[src/rtl/button_pkg.sv]
// Shared types and widths for the button pulser and its hold timer.
package button_pkg;

    typedef enum logic [1:0] {
        IDLE,
        PRESSED,
        REPEAT
    } state_e;

    localparam int CNT_W  = 20;
    localparam int PCNT_W = 8;

endpackage

[src/rtl/hold_timer.sv]
// Clearable 20-bit cycle counter with a terminal-count compare against limit_i.
module hold_timer
    import button_pkg::*;
(
    input  logic             clock_i,
    input  logic             reset_n_i,
    input  logic             clear_i,
    input  logic             enable_i,
    input  logic [CNT_W-1:0] limit_i,
    output logic             done_o
);

    logic [CNT_W-1:0] cnt_q;
    logic [CNT_W-1:0] cnt_d;

    always_comb begin
        cnt_d = cnt_q;
        if (clear_i) begin
            cnt_d = '0;
        end else if (enable_i) begin
            cnt_d = cnt_q + CNT_W'(1);
        end
    end

    always_ff @(posedge clock_i) begin
        if (!reset_n_i) begin
            cnt_q <= '0;
        end else begin
            cnt_q <= cnt_d;
        end
    end

    assign done_o = (cnt_q == limit_i);

endmodule

[src/rtl/button_pulser.sv]
// Turns a debounced button level into press/repeat/release strobes and a press count.
// Auto-repeat is built only when BUTTON_PULSER_REPEAT_EN is defined.
module button_pulser
    import button_pkg::*;
#(
    parameter int HOLD_DELAY    = 500000,
    parameter int REPEAT_PERIOD = 100000
) (
    input  logic              clock_i,
    input  logic              reset_n_i,
    input  logic              cleanclk_i,
    output logic              pulse_o,
    output logic              release_o,
    output logic              held_o,
    output logic [PCNT_W-1:0] press_count_o
);

    localparam logic [CNT_W-1:0] HOLD_LIM = CNT_W'(HOLD_DELAY - 1);
    localparam logic [CNT_W-1:0] REP_LIM  = CNT_W'(REPEAT_PERIOD - 1);

    state_e            state_q;
    logic              pulse_q;
    logic              release_q;
    logic              held_q;
    logic [PCNT_W-1:0] count_q;

    logic             timer_clear;
    logic             timer_enable;
    logic             timer_done;
    logic [CNT_W-1:0] timer_limit;

    always_comb begin
        timer_limit = (state_q == REPEAT) ? REP_LIM : HOLD_LIM;
`ifdef BUTTON_PULSER_REPEAT_EN
        timer_clear  = (state_q == IDLE) || !cleanclk_i || timer_done;
        timer_enable = 1'b1;
`else
        // Without repeat the count parks at its terminal value for the rest of the hold.
        timer_clear  = (state_q == IDLE) || !cleanclk_i;
        timer_enable = !timer_done;
`endif
    end

    hold_timer u_hold_timer (
        .clock_i   (clock_i),
        .reset_n_i (reset_n_i),
        .clear_i   (timer_clear),
        .enable_i  (timer_enable),
        .limit_i   (timer_limit),
        .done_o    (timer_done)
    );

    always_ff @(posedge clock_i) begin
        if (!reset_n_i) begin
            state_q   <= IDLE;
            pulse_q   <= 1'b0;
            release_q <= 1'b0;
            held_q    <= 1'b0;
            count_q   <= '0;
        end else begin
            pulse_q   <= 1'b0;
            release_q <= 1'b0;
            case (state_q)
                IDLE: begin
                    if (cleanclk_i) begin
                        pulse_q <= 1'b1;
                        count_q <= count_q + PCNT_W'(1);
                        held_q  <= 1'b1;
                        state_q <= PRESSED;
                    end else begin
                        held_q  <= 1'b0;
                    end
                end
                PRESSED: begin
                    if (!cleanclk_i) begin
                        release_q <= 1'b1;
                        held_q    <= 1'b0;
                        state_q   <= IDLE;
                    end else begin
                        held_q    <= 1'b1;
`ifdef BUTTON_PULSER_REPEAT_EN
                        if (timer_done) begin
                            pulse_q <= 1'b1;
                            count_q <= count_q + PCNT_W'(1);
                            state_q <= REPEAT;
                        end
`endif
                    end
                end
`ifdef BUTTON_PULSER_REPEAT_EN
                REPEAT: begin
                    if (!cleanclk_i) begin
                        release_q <= 1'b1;
                        held_q    <= 1'b0;
                        state_q   <= IDLE;
                    end else begin
                        held_q    <= 1'b1;
                        if (timer_done) begin
                            pulse_q <= 1'b1;
                            count_q <= count_q + PCNT_W'(1);
                        end
                    end
                end
`endif
                default: begin
                    held_q  <= 1'b0;
                    state_q <= IDLE;
                end
            endcase
        end
    end

    assign pulse_o       = pulse_q;
    assign release_o     = release_q;
    assign held_o        = held_q;
    assign press_count_o = count_q;

endmodule

[config.mk]
export PLATFORM = asap7
export DESIGN_NAME = button_pulser
export DESIGN_NICKNAME = d
export VERILOG_FILES = /design/src/rtl/button_pkg.sv /design/src/rtl/hold_timer.sv /design/src/rtl/button_pulser.sv
export SDC_FILE = /design/constraint.sdc
export NUM_CORES = 1
export LEC_CHECK = 0
export BUFFER_PORTS_ARGS = -buffer_cell BUFx2_ASAP7_75t_R
export CAP_MARGIN = 15
export CORE_AREA = 1 1 5.1 5.3
export CORNER = TC
export DETAILED_ROUTE_END_ITERATION = 6
export DIE_AREA = 0 0 6.1 6.3
export PLACE_DENSITY_LB_ADDON = 0.1
export SYNTH_ARGS = -nofsm -noshare
export SYNTH_HDL_FRONTEND = slang
export SYNTH_HIERARCHICAL = 1
export SYNTH_MINIMUM_KEEP_SIZE = 0
export SYNTH_SLANG_ARGS = --single-unit
[constraint.sdc]
# times in ps, capacitances in fF
create_clock -name clock_i -period 310 [get_ports clock_i]
set_clock_uncertainty 15 [all_clocks]
set_input_delay 46.5 -clock clock_i [delete_from_list [all_inputs] [get_ports clock_i]]
set_output_delay 46.5 -clock clock_i [all_outputs]
set_load 10 [all_outputs]
==> metrics, run 1 <==
routed len/inst 0.9898 um; Final Max Slew Viols 0; R2R setup slack 69 ps; Post-CTS Setup Inserts 0; Total Routed Length 97 um; number of buffers created by CTS 3; Max-Cap Viols 0; RSZ-0062 raised after global routing false; dpl hpwl 76.70 um; reg-to-reg startpoint press_count_o[2]; Skew-Pair Late Insertion Delay between 40 and 50 ps; kind of critical path register to primary output; FF/Latch Area 3.499 um^2; IO Port Bufs 13; Layout area overhead 28.30%; Hold Path Class input pin to register; fmax between 4000 and 5000 MHz; Final period util 0.7878; GP Congestion 0.4709; synthesized area per cell 0.1312 um^2; CP arrival around 180 ps; Fill cells 105; post-synthesis cell type count 14; total global routing track utilization 0.03582; YS warnings 32; R2R depth 4; critical path buffer and inverter count 2; synthesis-stage register bit count 12; largest net degree at the start of global routing 13; share of cells above drive strength 1 0.3382; CTS clock-pin slew for the worst setup and hold paths 22 ps; pwr/cell area roughly 9400 nW/um^2; CTS H-tree depth 1; compound-gate portion of the synthesized area 0.03354; area of the mapped netlist 6.955 um^2; Final Hold Viols 0; Post-Synthesis Cells 53; TritonCTS clock tree done; post-route ant nets 0; post-synthesis adder-cell area fraction 0; Crit Path Max Fanout 7; first-pass GRT wire length approximately 180 um; die area around 38 um^2; minimum clock period between 200 and 250 ps; most frequent cells in the layout BUFx2, INVx1, DFFHQNx1; DR vias/cell about 4.6; post-cts sizing count 0; Setup Total Neg Slack 0 ps; chip height around 6.3 um; via count 452; actual slew at the worst max-slew pin 59.33 ps; Syn Nets 56; Lkg Pwr 7.505 nW; XOR/XNOR share of the synthesized area 0.04822; slowest cell on the critical path DFFHQNx1; worst path cell trace INVx1 > BUFx2; CTS Hold Bufs 0; area of the multi-input gates about 2.9 um^2; core area 16.40 um^2; max_slew headroom 0.8146; CTS root buf BUFx2; most common cell after layout, fill and taps aside BUFx2; delay-heaviest family, CP flip-flops; initial core utilization 0.4240; Finish-stage setup viols 0; Critical Path End press_count_o[0]; maximum VDD drop 2.677 mV; CTS sink count 12; r2r endpoint press_count_o[7]; final core occ 0.5440; IO Count 14; largest family of logic cells by synthesized area simple AND/OR/NAND/NOR gates; Pre-Repair DR Iteration Count 2; gr ovfl total 0; CP required 249 ps; number of diodes 0; critical path startpoint press_count_o[0]; number of global-route vias before repair 468; status completed; initial DRC count 6; simple-gate share of the synthesized area 0.3291; worst stage delay on the critical path around 75 ps; clock buffer depth 2; nature of the critical path startpoint register; Worst setup EP type primary output; Row Count 15; Die W 6.100 um; Residual DRC 0; Nets 73; Seq/Total Area, Yosys 0.5031; Worst path depth 2
worst register-to-register path, stage delays in order, from the launching register on:
cell,delay [ps]
DFFHQNx1,67
OR3x1,38
OR5x1,65
OAI21x1,18
AND3x2,29
power breakdown:
| group | switching, mW | internal (mW) |
|---|---|---|
| registers | 0.00177 | 0.0472 |
| logic | 0.00740 | 0.00366 |
| clock network | 0.0137 | 0.0100 |
cells by family after synthesis:
family,after synthesis
AO/OA/AOI/OAI,2
flip-flops,12
buffers and inverters,13
XOR/XNOR,2
AND/OR/NAND/NOR,24
worst min-delay path by stage:
stage          startpoint   endpoint  slack, ps  cells after the start
2_1_floorplan  cleanclk_i  release_o         31                      1
3_3_place_gp   state_q[0]  release_o         44                      1
3_5_place_dp   state_q[0]  release_o         45                      1
4_1_cts        cleanclk_i  release_o         12                      2
5_1_grt        cleanclk_i  release_o         11                      2
6_report       cleanclk_i  release_o         12                      2
metrics by stage:
| step | instances | cell area [um^2] | power [mW] | hold WS, ps | setup WS [ps] |
|---|---|---|---|---|---|
| after global routing | 98 | 8.923 | 0.08603 | 11.32 | 60.14 |
| final | 98 | 8.923 | 0.08379 | 12.14 | 65.77 |
| after global placement | 95 | 8.704 | 0.06200 | 43.83 | 64.26 |
| after floorplan | 53 | 6.955 | 0.05952 | 31.21 | 73.39 |
| after detailed placement | 95 | 8.704 | 0.06201 | 44.65 | 64.85 |
| after CTS | 98 | 8.923 | 0.08433 | 12.10 | 65.26 |
cells in the mapped netlist:
| master | n | area (um^2) |
|---|---|---|
| DFFHQNx1 | 12 | 3.499 |
| INVx1 | 12 | 0.5249 |
| AND3x1 | 5 | 0.4374 |
| NAND2x1 | 5 | 0.4374 |
| AND2x2 | 4 | 0.3499 |
| OR3x1 | 3 | 0.2624 |
| AND3x2 | 2 | 0.2041 |
| OAI21x1 | 2 | 0.2333 |
| OR4x1 | 2 | 0.2041 |
| OR5x1 | 2 | 0.2333 |
| BUFx2 | 1 | 0.07290 |
| NOR3x1 | 1 | 0.1604 |
| XNOR2x1 | 1 | 0.1750 |
| XNOR2x2 | 1 | 0.1604 |
per-layer routing:
metal / vias up / routed length, um / global-route usage
M1: 197 / - / -
M3: 26 / 45 / 0.06591
M5: 0 / 2 / 0.01306
M6: 0 / 0 / 0
M2: 221 / 37 / 0.06900
M7: - / 0 / 0
M4: 8 / 12 / 0.02982
cell type report:
| type | count | share of cell area |
|---|---|---|
| tap | 30 | 0.09804 |
| sequential | 12 | 0.3922 |
| inverter | 12 | 0.05882 |
| timing repair buffer | 13 | 0.1062 |
| multi-input combinational | 28 | 0.3203 |
| clock buffer | 3 | 0.02451 |
state kept, by name (all words and copies together) (netlist names):
name	flops
press_count_o	8
held_o	1
pulse_o	1
release_o	1
state_q	1
Power figures use the tool's default switching activity.
==> inputs of run 2 (changes only) <==
--- a/config.mk
+++ b/config.mk
@@ -5,12 +5,13 @@
 export SDC_FILE = /design/constraint.sdc
 export NUM_CORES = 1
 export LEC_CHECK = 0
+export ABC_AREA = 1
 export BUFFER_PORTS_ARGS = -buffer_cell BUFx2_ASAP7_75t_R
 export CAP_MARGIN = 15
-export CORE_AREA = 1 1 5.1 5.3
+export CORE_MARGIN = 1
+export CORE_UTILIZATION = 50
 export CORNER = TC
 export DETAILED_ROUTE_END_ITERATION = 6
-export DIE_AREA = 0 0 6.1 6.3
 export PLACE_DENSITY_LB_ADDON = 0.1
 export SYNTH_ARGS = -nofsm -noshare
 export SYNTH_HDL_FRONTEND = slang
==> constraint.sdc (replaced) <==
# times in ps, capacitances in fF
create_clock -name clock_i -period 250 [get_ports clock_i]
set_clock_uncertainty 15 [all_clocks]
set_input_delay 37.5 -clock clock_i [delete_from_list [all_inputs] [get_ports clock_i]]
set_output_delay 37.5 -clock clock_i [all_outputs]
set_load 10 [all_outputs]
==> metrics, run 2 <==
status completed (unchanged); Pre-Repair DR Iteration Count 2 (unchanged); CP arrival 170 ps (was 183 ps); largest net degree at the start of global routing 8 (was 13); Final period util 0.8919; synthesized area per cell 0.1356 um^2 (was 0.1312 um^2); Fill cells 91 (was 105); setup ws final 27.02 ps (was 65.77 ps); GP Congestion 0.4834 (was 0.4709); Nets 80 (was 73); Skew-Pair Late Insertion Delay 41 ps (was 40 ps); number of diodes 0 (unchanged); CTS sink count 12 (unchanged); Final Hold Viols 0 (unchanged); most common cell after layout, fill and taps aside BUFx2 (unchanged); synthesis-stage register bit count 12 (unchanged); M3 routed WL 45 um (unchanged); top-count cell post-synth DFFHQNx1; simple-gate share of the synthesized area 0.3333 (was 0.3291); Seq/Total Area, Yosys 0.4301 (was 0.5031); most frequent cells in the layout BUFx2, DFFHQNx1, INVx1 (was BUFx2, INVx1, DFFHQNx1); fmax 4485 MHz; post-synthesis cell type count 19 (was 14); largest family of logic cells by synthesized area simple AND/OR/NAND/NOR gates (unchanged); Layout area overhead 24.91% (was 28.30%); initial DRC count 17 (was 6); nature of the critical path startpoint register (unchanged); DR vias/cell 4.740 (was 4.612); first-pass GRT wire length 183 um (was 178 um); IO Port Bufs 13 (unchanged); core area 15.10 um^2 (was 16.40 um^2); area of the mapped netlist 8.136 um^2 (was 6.955 um^2); M2 Routed Length 40 um (was 37 um); RSZ-0062 raised after global routing false (unchanged); Final Max Slew Viols 0 (unchanged); Setup Total Neg Slack 0 ps (unchanged); gr ovfl total 0 (unchanged); Finish-stage setup viols 0 (unchanged); number of buffers created by CTS 3 (unchanged); post-synth top area cell DFFHQNx1 (unchanged); pwr/cell area 11090 nW/um^2 (was 9390 nW/um^2); Crit Path Max Fanout 3 (was 7); CTS clock-pin slew for the worst setup and hold paths 22 ps (about the same); Hold Path Class input pin to register (unchanged); dpl hpwl 88.80 um (was 76.70 um); actual slew at the worst max-slew pin 50.89 ps (was 59.33 ps); TritonCTS clock tree done (unchanged); DP Worst Slack 51.74 ps (was 64.85 ps); Residual DRC 0 (unchanged); routed len/inst 1.010 um (was 0.9898 um); number of global-route vias before repair 496 (was 468); Worst setup EP type primary output (unchanged); post-cts sizing count 0 (unchanged); YS warnings 32 (unchanged); compound-gate portion of the synthesized area 0.1470 (was 0.03354); Row Count 14 (was 15); max FFs per register 8 (unchanged); CTS Hold Bufs 0 (unchanged); Die W 6.033 um (was 6.100 um); kind of critical path register to primary output (unchanged); Lkg Pwr 8.558 nW (was 7.505 nW); Post-CTS Setup Inserts 0 (unchanged); post-synth top area share 0.4301 (was 0.5031); post-synthesis adder-cell area fraction 0 (unchanged); post-route ant nets 0 (unchanged); Post-Synthesis Cells 60 (was 53); maximum VDD drop 2.990 mV (was 2.677 mV); CTS H-tree depth 1 (unchanged); IO Count 14 (unchanged); CP required 198 ps (was 249 ps); WL M4 10 um (was 12 um); async set-reset flop share out of synthesis 0 (unchanged); Total Routed Length 105 um (was 97 um); via count 493 (was 452); Max-Cap Viols 0 (unchanged); max_slew headroom 0.8410 (was 0.8146); total global routing track utilization 0.04215 (was 0.03582); Post-synth top cells DFFHQNx1, INVx1 (was DFFHQNx1, INVx1, AND3x1, NAND2x1, AND2x2); chip height 6.033 um (was 6.300 um); die area 36.40 um^2 (was 38.43 um^2); XOR/XNOR share of the synthesized area 0 (was 0.04822); share of cells above drive strength 1 0.4868 (was 0.3382); Synth area leaders DFFHQNx1, NOR2x2, OA21x2 (was DFFHQNx1, INVx1, AND3x1); Syn Nets 63 (was 56); clock buffer depth 2 (unchanged); initial core utilization 0.5386 (was 0.4240); minimum clock period approximately 220 ps; ys flop type DFFHQNx1 (unchanged); CTS root buf BUFx2 (unchanged)
run 2: cell types whose count changed after synthesis, sizes merged, moves of 3 or more:
cell | previous run | this run
OR3 | 3 | 0
NOR2 | 0 | 7
AO21 | 0 | 3
OA21 | 0 | 4
AND3 | 7 | 3
run 2: worst max-delay path, cell delays in order (launching register included):
cell,delay (ps)
DFFHQNx1,63
INVx1,23
BUFx2,42
run 2: layer usage:
| metal | share of wire | vias to the layer above | track usage |
|---|---|---|---|
| M7 | 0 | - | 0 |
| M6 | 0 | 0 | 0 |
| M5 | 0.076 | 0 | 0.03436 |
| M4 | 0.095 | 15 | 0.02864 |
| M3 | 0.43 | 18 | 0.07404 |
| M2 | 0.38 | 245 | 0.07380 |
| M1 | - | 215 | - |
run 2: through the flow:
stage,area [um^2],hold WS (ps),cells,util,power (mW)
5_1_grt,10.16,2.874,104,0.6728,0.1163
4_1_cts,10.16,2.947,104,0.6728,0.1135
2_1_floorplan,8.136,23.05,60,-,0.07388
3_3_place_gp,9.827,42.40,100,0.6506,0.07661
3_5_place_dp,9.827,43.20,100,0.6506,0.07661
6_report,10.16,3.833,104,0.6728,0.1127
run 2: logic make-up after synthesis:
kind of cell,Yosys count
simple gates,23
compound gates,11
flops,12
buf+inv,14
run 2: where the power goes:
group / switching (mW) / internal, mW
clock: 0.0190 / 0.0196
sequential: 0.00142 / 0.0581
combinational: 0.00998 / 0.00466
run 2: final cells by class:
cell class | count | area, um^2 | share of cell area
Clock buffer | 4 | 0.3353 | 0.03300
Sequential cell | 12 | 3.499 | 0.3443
Tap cell | 28 | 0.8165 | 0.08034
Timing Repair Buffer | 13 | 0.9477 | 0.09326
Inverter | 13 | 0.6561 | 0.06456
Multi-Input combinational cell | 34 | 3.907 | 0.3845
run 2: final timing paths:
kind	end	slack (ps)	startpoint	cells after the start
worst min register to register	press_count_o[5]	42	press_count_o[5]	1
worst min-delay path	release_o	4	cleanclk_i	2
worst max-delay path	press_count_o[0]	27	press_count_o[0]	2
worst max register to register	press_count_o[4]	53	press_count_o[1]	5
